Note: the PDK is modified. The flow below ran on IHP SG13G2 with a modified .lib file, in which the cells' delays, pin capacitances and power were randomly rescaled. The results are therefore not those of the original IHP SG13G2. The other PDK files (.lef, .gds, wire RC) are unchanged.

## config.mk

```make
export PLATFORM = ihp-sg13g2
export DESIGN_NAME = dds_param_scheduler
export DESIGN_NICKNAME = d
export VERILOG_FILES = /design/src/rtl/dds_param_scheduler.sv
export SDC_FILE = /design/constraint.sdc
export NUM_CORES = 2
export LEC_CHECK = 0
export ABC_AREA = 1
export CORE_AREA = 20 20 626 569
export CTS_CLUSTER_DIAMETER = 50
export DETAILED_ROUTE_END_ITERATION = 7
export DIE_AREA = 0 0 646 589
export DONT_BUFFER_PORTS = 1
export GPL_TIMING_DRIVEN = 0
export HOLD_SLACK_MARGIN = 0.12
export LIB_FILES = /design/modified/sg13g2_stdcell_typ_1p20V_25C.lib
export PLACE_DENSITY = 0.74
export RECOVER_POWER = 50
export SYNTH_ARGS = -nofsm -noshare
export SYNTH_HDL_FRONTEND = slang
export SYNTH_SLANG_ARGS = --single-unit
```

## constraint.sdc

```tcl
create_clock -name clk -period 4.5 [get_ports clk]
set_input_delay 0.9 -clock clk [delete_from_list [all_inputs] [get_ports clk]]
set_output_delay 0.9 -clock clk [all_outputs]
set_load 0.02 [all_outputs]
```

## src/rtl/dds_param_scheduler.sv

```systemverilog
// Timed parameter scheduler for the DDS datapath.
// Time-tagged commands arrive over AXI-Stream, wait in an in-order FIFO and
// are applied to the DDS parameter registers when their exec_time comes up.
// The free-running coarse timestamp is generated here as well.
module dds_param_scheduler #(
  parameter int FIFO_DEPTH = 16,
  parameter int LATE_CNT_W = 16
) (
  input  logic                          clk,
  input  logic                          reset,
  input  logic [127:0]                  s_axis_tdata,
  input  logic                          s_axis_tvalid,
  output logic                          s_axis_tready,
  output logic [63:0]                   timestamp,
  output logic [47:0]                   freq,
  output logic [13:0]                   amp,
  output logic [13:0]                   phase,
  output logic [13:0]                   amp_offset,
  output logic [63:0]                   time_offset,
  output logic [$clog2(FIFO_DEPTH):0]   fifo_count,
  output logic                          late_flag,
  output logic [LATE_CNT_W-1:0]         late_count
);

  localparam int AW = $clog2(FIFO_DEPTH);
  localparam int CW = AW + 1;

  localparam logic [1:0] OP_FREQ   = 2'd0;
  localparam logic [1:0] OP_AMPPH  = 2'd1;
  localparam logic [1:0] OP_AOFF   = 2'd2;
  localparam logic [1:0] OP_TRESET = 2'd3;

  // Command storage, split by field; reserved bits are not kept.
  logic [63:0] mem_time [FIFO_DEPTH];
  logic [1:0]  mem_op   [FIFO_DEPTH];
  logic [47:0] mem_pay  [FIFO_DEPTH];

  logic [AW-1:0] wr_ptr;
  logic [AW-1:0] rd_ptr;

  logic [63:0] head_time;
  logic [1:0]  head_op;
  logic [47:0] head_pay;
  logic [64:0] ts_next;
  logic        push;
  logic        pop;
  logic        head_due;
  logic        head_late;

  logic        unused_rsvd;
  assign unused_rsvd = ^s_axis_tdata[61:48];

  assign s_axis_tready = (fifo_count != CW'(FIFO_DEPTH));
  assign push          = s_axis_tvalid && s_axis_tready;

  assign head_time = mem_time[rd_ptr];
  assign head_op   = mem_op[rd_ptr];
  assign head_pay  = mem_pay[rd_ptr];

  // Due/late decisions look one cycle ahead so the register update lands in
  // the same cycle the timestamp reads exec_time. The compare is 65 bits wide
  // so timestamp+1 never wraps into the comparison.
  assign ts_next   = {1'b0, timestamp} + 65'd1;
  assign head_due  = ({1'b0, head_time} <= ts_next);
  assign head_late = ({1'b0, head_time} <  ts_next);
  // Occupancy is the registered count, so a word pushed this edge cannot pop
  // until the next one (one-cycle minimum residency).
  assign pop       = (fifo_count != '0) && head_due;

  // FIFO storage write; contents need no reset because the pointers define validity.
  always_ff @(posedge clk) begin
    if (push) begin
      mem_time[wr_ptr] <= s_axis_tdata[127:64];
      mem_op[wr_ptr]   <= s_axis_tdata[63:62];
      mem_pay[wr_ptr]  <= s_axis_tdata[47:0];
    end
  end

  // FIFO pointers and occupancy; reset flushes every queued command.
  always_ff @(posedge clk) begin
    if (reset) begin
      wr_ptr     <= '0;
      rd_ptr     <= '0;
      fifo_count <= '0;
    end else begin
      if (push) wr_ptr <= wr_ptr + AW'(1);
      if (pop)  rd_ptr <= rd_ptr + AW'(1);
      case ({push, pop})
        2'b10:   fifo_count <= fifo_count + CW'(1);
        2'b01:   fifo_count <= fifo_count - CW'(1);
        default: fifo_count <= fifo_count;
      endcase
    end
  end

  // Free-running coarse timestamp.
  always_ff @(posedge clk) begin
    if (reset) timestamp <= '0;
    else       timestamp <= timestamp + 64'd1;
  end

  // Apply the head command to the parameter registers and track lateness.
  always_ff @(posedge clk) begin
    if (reset) begin
      freq        <= '0;
      amp         <= '0;
      phase       <= '0;
      amp_offset  <= '0;
      time_offset <= '0;
      late_flag   <= 1'b0;
      late_count  <= '0;
    end else if (pop) begin
      case (head_op)
        OP_FREQ:   freq <= head_pay;
        OP_AMPPH: begin
          amp   <= head_pay[13:0];
          phase <= head_pay[29:16];
        end
        OP_AOFF:   amp_offset  <= head_pay[13:0];
        OP_TRESET: time_offset <= head_time;
        default:   freq <= freq;
      endcase
      if (head_late) begin
        late_flag <= 1'b1;
        if (late_count != '1) late_count <= late_count + LATE_CNT_W'(1);
      end
    end
  end

endmodule

```

## ihp-sg13g2_excerpts/config.mk

```make
# Excerpt of ihp-sg13g2/config.mk
# The design's config.mk overrides what is set with ?=.
export DONT_USE_CELLS += \
sg13g2_lgcp_1 \
sg13g2_sighold \
sg13g2_slgcp_1 \
sg13g2_dfrbp_2
export CORE_MARGIN ?= 17.5
export PLACE_DENSITY ?= 0.65
export MIN_ROUTING_LAYER    ?= Metal2
export MAX_ROUTING_LAYER    ?= Metal5
```

## ihp-sg13g2_excerpts/tech.lef

```lef
# Excerpt of ihp-sg13g2/lef/sg13g2_tech.lef
LAYER Metal2
  TYPE ROUTING ;
  DIRECTION VERTICAL ;
  PITCH 0.48 ;
  WIDTH 0.20 ;
END Metal2
LAYER Metal3
  TYPE ROUTING ;
  DIRECTION HORIZONTAL ;
  PITCH 0.42 ;
  WIDTH 0.20 ;
END Metal3
LAYER Metal4
  TYPE ROUTING ;
  DIRECTION VERTICAL ;
  PITCH 0.48 ;
  WIDTH 0.20 ;
END Metal4
LAYER Metal5
  TYPE ROUTING ;
  DIRECTION HORIZONTAL ;
  PITCH 0.42 ;
  WIDTH 0.20 ;
END Metal5
# Excerpt of ihp-sg13g2/lef/sg13g2_stdcell.lef
SITE CoreSite
  CLASS CORE ;
  SIZE 0.48 BY 3.78 ;
END CoreSite
```

## ihp-sg13g2_excerpts/setRC.tcl

```tcl
# Excerpt of ihp-sg13g2/setRC.tcl
# kohm/um and pF/um, for estimates until the routed wires are extracted.
set_layer_rc -layer Metal2 -resistance 2.53519E-03 -capacitance 1.69121E-04
set_layer_rc -layer Metal3 -resistance 1.54329E-03 -capacitance 1.82832E-04
set_layer_rc -layer Metal4 -resistance 6.31424E-04 -capacitance 1.66454E-04
set_layer_rc -layer Metal5 -resistance 6.84051E-04 -capacitance 8.57431E-05
set_wire_rc -signal -resistance 2.07259E-03 -capacitance 1.73072E-04
set_wire_rc -clock -resistance 2.48603E-03 -capacitance 1.44812E-04
```

## ihp-sg13g2_excerpts/modified/cells.lib

```liberty
/* modified .lib (not the original values) */
/* Excerpt of the modified library that the flow read. Cells: for some kinds of gate, the type with
   the most instances after synthesis. Some cells of the worst setup path after synthesis are
   included. Delay tables are given for some arcs of that path, cut to the rows and columns near its
   slews and loads. The other tables are samples, cut to their first index points. Other cells,
   attributes and tables are omitted. */
/* /design/modified/sg13g2_stdcell_typ_1p20V_25C.lib (modified) */
library (sg13g2_stdcell_typ_1p20V_25C) {
  delay_model : table_lookup;
  capacitive_load_unit (1,pf);
  leakage_power_unit : "1pW";
  time_unit : "1ns";
  voltage_unit : "1V";
  nom_voltage : 1.2;
  power_lut_template (POWER_7x7ds1) {
    variable_1 : input_transition_time;
    variable_2 : total_output_net_capacitance;
  }
  lu_table_template (TIMING_DELAY_7x7ds1) {
    variable_1 : input_net_transition;
    variable_2 : total_output_net_capacitance;
  }
  power_lut_template (passive_POWER_7x1ds1) {
    variable_1 : input_transition_time;
  }
  cell (sg13g2_a21oi_1) {
    area : 9.072;
    cell_leakage_power : 129.359;
    pin (Y) {
      direction : "output";
      function : "!((A1*A2)+B1)";
      timing () {
        related_pin : "A1";
        timing_sense : negative_unate;
        timing_type : combinational;
        cell_fall (TIMING_DELAY_7x7ds1) {
          index_1 ("0.0186, 0.0966, 0.174");
          index_2 ("0.001, 0.0234");
          values ( \
            "0.0426462, 0.145019", \
            "0.0741232, 0.19039", \
            "0.0938156, 0.230295" \
          );
        }
      }
      internal_power () {
        related_pin : "B1";
        rise_power (POWER_7x7ds1) {
          index_1 ("0.0186, 0.0966, 0.174");
          index_2 ("0.001, 0.0234");
          values ( \
            "0.00189611, 0.00227442", \
            "0.00184585, 0.00206401", \
            "0.00197606, 0.00199928" \
          );
        }
      }
    }
    pin (A1) {
      direction : "input";
      capacitance : 0.00373726;
    }
    pin (A2) {
      direction : "input";
      capacitance : 0.00378137;
    }
    pin (B1) {
      direction : "input";
      capacitance : 0.00356908;
    }
  }
  cell (sg13g2_and2_1) {
    area : 9.072;
    cell_leakage_power : 178.893;
    pin (X) {
      direction : "output";
      function : "(A*B)";
      timing () {
        related_pin : "A";
        timing_sense : positive_unate;
        timing_type : combinational;
        cell_rise (TIMING_DELAY_7x7ds1) {
          index_1 ("0.0186, 0.0966");
          index_2 ("0.001, 0.0234");
          values ( \
            "0.0556899, 0.113469", \
            "0.0827292, 0.141326" \
          );
        }
      }
    }
    pin (A) {
      direction : "input";
      capacitance : 0.00284767;
    }
    pin (B) {
      direction : "input";
      capacitance : 0.00284045;
    }
  }
  cell (sg13g2_buf_1) {
    area : 7.2576;
    cell_leakage_power : 141.206;
    pin (X) {
      direction : "output";
      function : "A";
    }
    pin (A) {
      direction : "input";
      capacitance : 0.00244446;
    }
  }
  cell (sg13g2_buf_4) {
    area : 14.5152;
    pin (X) {
      direction : "output";
      function : "A";
      timing () {
        related_pin : "A";
        timing_sense : positive_unate;
        timing_type : combinational;
        cell_rise (TIMING_DELAY_7x7ds1) {
          index_1 ("0.0186, 0.0966");
          index_2 ("0.001, 0.0936");
          values ( \
            "0.0829094, 0.171372", \
            "0.131698, 0.221544" \
          );
        }
      }
    }
    pin (A) {
      direction : "input";
      capacitance : 0.00399832;
    }
  }
  cell (sg13g2_dfrbpq_1) {
    area : 48.9888;
    cell_leakage_power : 638.145;
    pin (Q) {
      direction : "output";
      function : "IQ";
      timing () {
        related_pin : "CLK";
        timing_sense : non_unate;
        timing_type : rising_edge;
        cell_rise (TIMING_DELAY_7x7ds1) {
          index_1 ("0.0186, 0.0966");
          index_2 ("0.001, 0.0234");
          values ( \
            "0.118797, 0.168383", \
            "0.147351, 0.197374" \
          );
        }
      }
    }
    pin (CLK) {
      direction : "input";
      capacitance : 0.00229883;
      internal_power () {
        rise_power (passive_POWER_7x1ds1) {
          index_1 ("0.0186, 0.0966");
          values ( \
            "0.00817463, 0.00788877" \
          );
        }
      }
    }
    pin (D) {
      direction : "input";
      capacitance : 0.00117828;
    }
    pin (RESET_B) {
      direction : "input";
      capacitance : 0.00422193;
    }
    ff (IQ,IQN) {
      clear : "RESET_B'";
      clocked_on : "CLK";
      next_state : "D";
    }
  }
  cell (sg13g2_inv_1) {
    area : 5.4432;
    cell_leakage_power : 59.223;
    pin (Y) {
      direction : "output";
      function : "!(A)";
      timing () {
        related_pin : "A";
        timing_sense : negative_unate;
        timing_type : combinational;
        cell_rise (TIMING_DELAY_7x7ds1) {
          index_1 ("0.0186, 0.0966");
          index_2 ("0.001, 0.0234, 0.039");
          values ( \
            "0.0199478, 0.08235, 0.124293", \
            "0.0386384, 0.123558, 0.167172" \
          );
        }
      }
    }
    pin (A) {
      direction : "input";
      capacitance : 0.00289612;
    }
  }
  cell (sg13g2_mux2_1) {
    area : 18.144;
    cell_leakage_power : 290.68;
    pin (X) {
      direction : "output";
      function : "(!S*A0)+(S*A1)";
      timing () {
        related_pin : "A0";
        timing_sense : positive_unate;
        timing_type : combinational;
        cell_rise (TIMING_DELAY_7x7ds1) {
          index_1 ("0.0186, 0.0966, 0.174");
          index_2 ("0.001, 0.0234, 0.039");
          values ( \
            "0.093315, 0.176728, 0.229158", \
            "0.135262, 0.219067, 0.271612", \
            "0.163806, 0.248666, 0.30138" \
          );
        }
      }
    }
    pin (A0) {
      direction : "input";
      capacitance : 0.00275274;
    }
    pin (A1) {
      direction : "input";
      capacitance : 0.00285576;
    }
    pin (S) {
      direction : "input";
      capacitance : 0.00499981;
    }
  }
  cell (sg13g2_nand2_1) {
    area : 7.2576;
    cell_leakage_power : 118.619;
    pin (Y) {
      direction : "output";
      function : "!(A*B)";
    }
    pin (A) {
      direction : "input";
      capacitance : 0.00239532;
    }
    pin (B) {
      direction : "input";
      capacitance : 0.00247184;
    }
  }
  cell (sg13g2_nand4_1) {
    area : 10.8864;
    pin (Y) {
      direction : "output";
      function : "!(A*B*C*D)";
      timing () {
        related_pin : "A";
        timing_sense : negative_unate;
        timing_type : combinational;
        cell_fall (TIMING_DELAY_7x7ds1) {
          index_1 ("0.0186, 0.0966");
          index_2 ("0.001, 0.0234, 0.039");
          values ( \
            "0.0599993, 0.248021, 0.376651", \
            "0.087448, 0.282976, 0.412088" \
          );
        }
      }
    }
    pin (A) {
      direction : "input";
      capacitance : 0.00238295;
    }
    pin (B) {
      direction : "input";
      capacitance : 0.00249858;
    }
    pin (C) {
      direction : "input";
      capacitance : 0.00251413;
    }
    pin (D) {
      direction : "input";
      capacitance : 0.00248945;
    }
  }
  cell (sg13g2_nor2_1) {
    area : 7.2576;
    cell_leakage_power : 54.7295;
    pin (Y) {
      direction : "output";
      function : "!(A+B)";
      internal_power () {
        related_pin : "B";
        rise_power (POWER_7x7ds1) {
          index_1 ("0.0186, 0.0966, 0.174");
          index_2 ("0.001, 0.0234");
          values ( \
            "0.00184645, 0.0021918", \
            "0.00177749, 0.00198243", \
            "0.00190487, 0.00196415" \
          );
        }
      }
    }
    pin (A) {
      direction : "input";
      capacitance : 0.00343597;
    }
    pin (B) {
      direction : "input";
      capacitance : 0.00329854;
    }
  }
  cell (sg13g2_nor2b_2) {
    area : 12.7008;
    pin (Y) {
      direction : "output";
      function : "!(A+!B_N)";
      timing () {
        related_pin : "B_N";
        timing_sense : positive_unate;
        timing_type : combinational;
        cell_fall (TIMING_DELAY_7x7ds1) {
          index_1 ("0.0186, 0.0966, 0.174");
          index_2 ("0.001, 0.0468");
          values ( \
            "0.0581412, 0.107715", \
            "0.0886772, 0.139122", \
            "0.10913, 0.160734" \
          );
        }
      }
    }
    pin (A) {
      direction : "input";
      capacitance : 0.00640896;
    }
    pin (B_N) {
      direction : "input";
      capacitance : 0.00302893;
    }
  }
  cell (sg13g2_o21ai_1) {
    area : 9.072;
    cell_leakage_power : 105.111;
    pin (Y) {
      direction : "output";
      function : "!((A1+A2)*B1)";
      timing () {
        related_pin : "A2";
        timing_sense : negative_unate;
        timing_type : combinational;
        cell_rise (TIMING_DELAY_7x7ds1) {
          index_1 ("0.0186, 0.0966, 0.174");
          index_2 ("0.001, 0.0234");
          values ( \
            "0.0573141, 0.212037", \
            "0.0861395, 0.246952", \
            "0.106371, 0.281059" \
          );
        }
      }
    }
    pin (A1) {
      direction : "input";
      capacitance : 0.003911;
    }
    pin (A2) {
      direction : "input";
      capacitance : 0.0038751;
    }
    pin (B1) {
      direction : "input";
      capacitance : 0.00372317;
    }
  }
  cell (sg13g2_or3_1) {
    area : 12.7008;
    cell_leakage_power : 91.4423;
    pin (X) {
      direction : "output";
      function : "(A+B+C)";
      timing () {
        related_pin : "A";
        timing_sense : positive_unate;
        timing_type : combinational;
        cell_rise (TIMING_DELAY_7x7ds1) {
          index_1 ("0.0186, 0.0966");
          index_2 ("0.001, 0.0234, 0.039");
          values ( \
            "0.0936068, 0.191686, 0.255065", \
            "0.152891, 0.251542, 0.314863" \
          );
        }
      }
    }
    pin (A) {
      direction : "input";
      capacitance : 0.00306119;
    }
    pin (B) {
      direction : "input";
      capacitance : 0.0029826;
    }
    pin (C) {
      direction : "input";
      capacitance : 0.00283563;
    }
  }
  cell (sg13g2_tiehi) {
    area : 7.2576;
    cell_leakage_power : 80.7119;
    pin (L_HI) {
      direction : "output";
      function : "1";
    }
  }
  cell (sg13g2_xnor2_1) {
    area : 14.5152;
    cell_leakage_power : 157.761;
    pin (Y) {
      direction : "output";
      function : "!(A^B)";
      timing () {
        related_pin : "A";
        timing_sense : non_unate;
        timing_type : combinational;
        cell_rise (TIMING_DELAY_7x7ds1) {
          index_1 ("0.0186, 0.0966, 0.174");
          index_2 ("0.001, 0.0234, 0.039");
          values ( \
            "0.056028, 0.192007, 0.284637", \
            "0.0843959, 0.22514, 0.318145", \
            "0.102019, 0.253758, 0.347566" \
          );
        }
      }
    }
    pin (A) {
      direction : "input";
      capacitance : 0.0059591;
    }
    pin (B) {
      direction : "input";
      capacitance : 0.00539361;
    }
  }
}
```

(results with the modified .lib)
### The excerpt's cells in the synthesized netlist

Cells by type
* a21oi_1: count 2258, total area 20484.6 um^2
* dfrbpq_1: count 2076, total area 101700.7 um^2
* nor2_1: count 1987, total area 14420.9 um^2
* o21ai_1: count 1236, total area 11213.0 um^2
* nand2_1: count 1012, total area 7344.7 um^2
* inv_1: count 808, total area 4398.1 um^2
* buf_1: count 795, total area 5769.8 um^2
* buf_4: count 122, total area 1770.9 um^2
* and2_1: count 31, total area 281.2 um^2
* mux2_1: count 17, total area 308.4 um^2
* xnor2_1: count 16, total area 232.2 um^2
* nor2b_2: count 12, total area 152.4 um^2
* nand4_1: count 11, total area 119.8 um^2
* or3_1: count 2, total area 25.4 um^2
* tiehi: count 1, total area 7.3 um^2
* other types (21): count 1262, total area 12855.3 um^2
* total: count 11646, total area 181084.6 um^2

### Slew, load and delay along the worst setup path after synthesis

OpenSTA, ideal clock, no wires.

* path type: reg2reg
* clock arrival at the launching flip-flop: 0.0000 ns

Arcs
* dfrbpq_1: pins CLK to Q, transitions rise to rise, input slew 0.0000 ns, load 0.0071 pF, arc delay 0.1255 ns, output arrival 0.1255 ns
* buf_4: pins A to X, transitions rise to rise, input slew 0.0309 ns, load 0.0323 pF, arc delay 0.1206 ns, output arrival 0.2461 ns
* buf_4: pins A to X, transitions rise to rise, input slew 0.0576 ns, load 0.0386 pF, arc delay 0.1436 ns, output arrival 0.3897 ns
* buf_8: pins A to X, transitions rise to rise, input slew 0.0655 ns, load 0.0368 pF, arc delay 0.1085 ns, output arrival 0.4982 ns
* buf_8: pins A to X, transitions rise to rise, input slew 0.0393 ns, load 0.0362 pF, arc delay 0.0933 ns, output arrival 0.5915 ns
* buf_8: pins A to X, transitions rise to rise, input slew 0.0377 ns, load 0.0416 pF, arc delay 0.0948 ns, output arrival 0.6863 ns
* buf_8: pins A to X, transitions rise to rise, input slew 0.0406 ns, load 0.0397 pF, arc delay 0.0957 ns, output arrival 0.7820 ns
* buf_4: pins A to X, transitions rise to rise, input slew 0.0398 ns, load 0.0436 pF, arc delay 0.1370 ns, output arrival 0.9190 ns
* buf_8: pins A to X, transitions rise to rise, input slew 0.0704 ns, load 0.0347 pF, arc delay 0.1103 ns, output arrival 1.0293 ns
* buf_4: pins A to X, transitions rise to rise, input slew 0.0384 ns, load 0.0396 pF, arc delay 0.1323 ns, output arrival 1.1616 ns
* buf_8: pins A to X, transitions rise to rise, input slew 0.0659 ns, load 0.0333 pF, arc delay 0.1071 ns, output arrival 1.2688 ns
* buf_4: pins A to X, transitions rise to rise, input slew 0.0374 ns, load 0.0346 pF, arc delay 0.1269 ns, output arrival 1.3957 ns
* (+9 left out)
* nand4_1: pins A to Y, transitions rise to fall, input slew 0.0892 ns, load 0.0032 pF, arc delay 0.1039 ns, output arrival 2.5218 ns
* nor3_1: pins C to Y, transitions fall to rise, input slew 0.0876 ns, load 0.0024 pF, arc delay 0.0747 ns, output arrival 2.5966 ns
* nand3_1: pins A to Y, transitions rise to fall, input slew 0.0671 ns, load 0.0030 pF, arc delay 0.0761 ns, output arrival 2.6726 ns
* nor2b_2: pins B_N to Y, transitions fall to fall, input slew 0.0608 ns, load 0.0091 pF, arc delay 0.0835 ns, output arrival 2.7561 ns
* buf_8: pins A to X, transitions fall to fall, input slew 0.0273 ns, load 0.0283 pF, arc delay 0.0898 ns, output arrival 2.8460 ns
* nor2b_2: pins A to Y, transitions fall to rise, input slew 0.0309 ns, load 0.0094 pF, arc delay 0.0493 ns, output arrival 2.8953 ns
* buf_8: pins A to X, transitions rise to rise, input slew 0.0485 ns, load 0.0218 pF, arc delay 0.0919 ns, output arrival 2.9872 ns
* nor2b_2: pins A to Y, transitions rise to fall, input slew 0.0302 ns, load 0.0105 pF, arc delay 0.0294 ns, output arrival 3.0166 ns
* o21ai_1: pins A2 to Y, transitions fall to rise, input slew 0.0286 ns, load 0.0126 pF, arc delay 0.1417 ns, output arrival 3.1583 ns
* a21oi_1: pins A1 to Y, transitions rise to fall, input slew 0.1567 ns, load 0.0069 pF, arc delay 0.1241 ns, output arrival 3.2824 ns
* nor3_1: pins B to Y, transitions fall to rise, input slew 0.0889 ns, load 0.0065 pF, arc delay 0.1192 ns, output arrival 3.4016 ns
* nor3_2: pins B to Y, transitions rise to fall, input slew 0.1036 ns, load 0.0012 pF, arc delay 0.0454 ns, output arrival 3.4470 ns

* arrival time: 3.4470 ns
* data required time: 4.4052 ns
* setup slack: 0.9582 ns

(results with the modified .lib)
==> results.tsv <==
stage	metric	value	unit
grt	use_metal2	47.2	%
sta	drv_fanout	1	
grt	grt_busiest_layer	Metal2	
cts	cts.htree.levels	6	
cts	cts_num_sinks	2076	
critical_path	cp_top_family	buffers and inverters	
logic_synthesis	syn_inst	11600	
grt	grt_usage	24.3	%
cts	cts_tree	built	
grt	grt_pass1_wl	984000	um
sta	maxSlewViolCount	0	
routing	drt_iter0_markers	13800	
die	rows	144	
critical_path	max_stage_delay	0.47	ns
logic_synthesis	synth_compound_gate_area_share	18.6	%
logic_synthesis	synth_comb_area_leader	compound AO/OA/AOI/OAI gates	
critical_path	cp_slowest_cell	buf_1	
critical_path	cp_data_arrival_time	6.38	ns
grt	grt_util_metal3	40.2	%
cts	clock_path_buffers	4	
layout	multi_input_area	65700	um^2
cts	cts_hold_buffers	0	
grt	grt_max_degree	17	
layout	stdcell_count	15400	
critical_path	path_class	register to register	
critical_path	worstPathCellList	buf_2 -> buf_2 -> buf_4 -> buf_4 -> buf_2 -> buf_4 -> buf_4 -> buf_4 -> buf_1 -> buf_1 -> buf_1 -> buf_1 -> buf_1 -> buf_1 -> buf_1 -> buf_1 -> buf_2 -> nand3_1 -> o21ai_1 -> o21ai_1 -> a21oi_1	
placement	gp_congestion	0.577	
pwr	p_leak	10200	nW
routing	dr_total_vias	108000	
logic_synthesis	syn_avg_cell_area	15.5	um^2
cts	cts_inserted_buffers	395	
cts	clk_pin_slew_worst_paths	0.03	ns
job	cap_viol_max_count	0	
placement	place_inst	14600	
layout	n_fill_cell	14500	
logic_synthesis	yosys_warnings	1	
die	pin_count	372	
die	die_y	589	um
sta	setup_viol_count_final	184	
die	die_area	380000	um^2
grt	grtUsagemetal4	7.00	%
sta	fin_crit	5.91	ns
cts	clockRootBuffer	buf_16	
routing	antenna_left	0	
placement	io_buffer_count	0	
routing	wirelength	750000	um
sta	clock.fmax	169	MHz
grt	antenna_found_initial	14	
layout	regArea	102000	um^2
die	n_tap_cell	0	
logic_synthesis	ys_ff_latch	2076	
sta	rsz0062_at_grt	yes	
outcome	outcome	complete, but fails checks	
routing	viasPerCell	7.03	
pwr	power_density	191	nW/um^2
pwr	power	44.6	mW
placement	place_ws	-6.45	ns
cts	insertion_delay	0.58	ns
die	core_area	330000	um^2
critical_path	cp_common_cell	buf_1	
logic_synthesis	yosys-mux-area-fraction	0.170	%
sta	fin_skew	0.0192	ns
routing	dr.pass1.iters	7	
sta	whs	0.245	ns
routing	metal2Wirelength	260000	um
sta	timing_hold_violations_final	0	
grt	first_global_vias	97400	
grt	overflow	0	
logic_synthesis	ys_types	36	
critical_path	crit_required	4.97	ns
layout	area_growth	28.7	%
min_path	min_path_type	register to register	
critical_path	worstPathMaxFanout	8	
critical_path	worstSetupEndpointType	register	
layout	drive_gt1_share	9.38	%
die	dieWidth	646	um
placement	dp_hpwl	578000	um
routing	wl_metal4	119000	um
critical_path	critPathBufInv	17	
sta	slew_headroom	65.5	%
routing	drcViolationCount	0	
logic_synthesis	synth_xor_area_share	0.184	%
die	floorplan.initialDensity	54.9	%
routing	dr_wl_metal3	329000	um
logic_synthesis	synth-simple-area-share	17.0	%
layout	num-nets-final	15300	
sta	period_share	131	%
logic_synthesis	seq_area_frac_synth	56.2	%
sta	worst_pin_slew	0.866	ns
outcome	violations	fanout limit, setup timing	
logic_synthesis	syn_area	181000	um^2
routing	wl_per_cell	48.8	um
pwr	vdd_drop_max	17.2	mV
critical_path	crit_path_start_kind	register	
sta	setup_slack	-1.41	ns
[worst register-to-register path: stages (launching register included)]
cell and delay, ns:
dfrbpq_2 0.22, buf_2 0.17, buf_2 0.21, buf_4 0.22, buf_4 0.23, buf_2 0.19
buf_4 0.24, buf_4 0.21, buf_4 0.19, buf_1 0.18, buf_1 0.36, buf_1 0.35
buf_1 0.28, buf_1 0.47, buf_1 0.33, buf_1 0.42, buf_1 0.42, buf_2 0.43
nand3_1 0.22, o21ai_1 0.22, o21ai_1 0.16, a21oi_1 0.09
[final timing paths]
check                               from                     to  slack, ns  cells after the start
setup / recovery                register  freq[46]$_SDFFE_PP0P_      -1.41                     21
hold / removal    rd_ptr[3]$_SDFFE_PP0P_               register       0.24                      1
setup reg to reg                register  freq[46]$_SDFFE_PP0P_      -1.41                     21
hold reg to reg   rd_ptr[3]$_SDFFE_PP0P_               register       0.24                      1
[power breakdown]
part           internal, mW  switching, mW
combinational          1.48           3.34
sequential             20.0          0.671
clock                  12.6           6.53
total                  34.1           10.5
[cell type report]
| cell class | instances | area share, % |
|---|---|---|
| Inverter | 815 | 1.93 |
| Clock inverter | 58 | 0.201 |
| Antenna cell | 7 | 0.0163 |
| Clock buffer | 516 | 8.44 |
| Timing Repair Buffer | 1066 | 5.89 |
| Multi-Input combinational cell | 7646 | 28.2 |
| Buffer | 1098 | 5.24 |
| Tie cell | 2076 | 6.46 |
| Sequential cell | 2076 | 43.6 |
[synthesized netlist by cell type]
cell / n / area (um^2)
a21o_1: 27 / 343
buf_8: 40 / 943
dfrbpq_1: 2076 / 102000
nor4_2: 2 / 43.5
inv_1: 808 / 4400
or3_1: 2 / 25.4
nand4_1: 11 / 120
nand3_1: 214 / 1940
nor2_1: 1987 / 14400
nor2b_2: 12 / 152
buf_1: 795 / 5770
mux2_1: 17 / 308
o21ai_1: 1236 / 11200
tiehi: 1 / 7.26
nor3_2: 2 / 32.7
xnor2_1: 16 / 232
nor2b_1: 204 / 1850
nor4_1: 13 / 142
nand2_2: 14 / 152
inv_4: 2 / 21.8
a21oi_1: 2258 / 20500
xor2_1: 7 / 102
inv_2: 5 / 36.3
and3_1: 15 / 191
a22oi_1: 90 / 976
nand3b_1: 30 / 381
nor3_1: 319 / 2890
or2_1: 2 / 18.1
nand2b_1: 63 / 572
and4_1: 1 / 14.5
a221oi_1: 46 / 668
nand2_1: 1012 / 7340
and2_1: 31 / 281
nor2_2: 15 / 163
buf_4: 122 / 1770
buf_2: 151 / 1370
[routing by layer]
layer	vias up	share of wire (%)
Metal1	45300	-
Metal2	49700	35
Metal3	11000	44
Metal4	1890	16
Metal5	-	5.6
[kinds of logic (layout without fill, tap and decap cells)]
group	Yosys count	after routing
AND/OR/NAND/NOR	3949	3949
flip-flops	2076	2076
XOR/XNOR	23	23
AO/OA/AOI/OAI	3657	3657
other	1	2083
buffers and inverters	1923	3553
multiplexers	17	17
[sequential cells by signal, indices dropped and copies added, names as in the netlist, named ones only]
name and count:
late_count 16, rd_ptr 4, freq 48, phase 14, amp 14, time_offset 64
timestamp 64, fifo_count 5, mem_pay 768, mem_op 32, mem_time 1024, amp_offset 14
wr_ptr 4, late_flag 1
[cells in the final DEF, fill, tap and decap left out, drive strengths merged, types with 63 or more instances in the layout]
| cell type | Yosys | final |
|---|---|---|
| inv | 815 | 873 |
| dfrbpq | 2076 | 2076 |
| o21ai | 1236 | 1236 |
| nor2b | 216 | 216 |
| nand2b | 63 | 63 |
| nand3 | 214 | 214 |
| nand2 | 1026 | 1026 |
| buf | 1108 | 2680 |
| a22oi | 90 | 90 |
| nor3 | 321 | 321 |
| a21oi | 2258 | 2258 |
| tiehi | 1 | 2076 |
| nor2 | 2002 | 2002 |
[what timing repair did]
item | in CTS | in global routing
setup buffers | 120 | 36
gates resized for setup | 1137 | 124
hold endpoints to repair | 0 | 0
cloned | 0 | 0
setup endpoints to repair | 184 | 184
pin swaps | 73 | 39
[stage by stage]
step | cell area (um^2) | util [%] | TNS [ns]
2_1_floorplan | 196000 | - | 0
3_3_place_gp | 196000 | 59.5 | -314.27
3_5_place_dp | 203000 | 61.5 | -1036.15
4_1_cts | 232000 | 70.4 | -202.70
5_1_grt | 233000 | 70.7 | -238.94
6_report | 233000 | 70.7 | -206.03
Power figures use the tool's default switching activity.
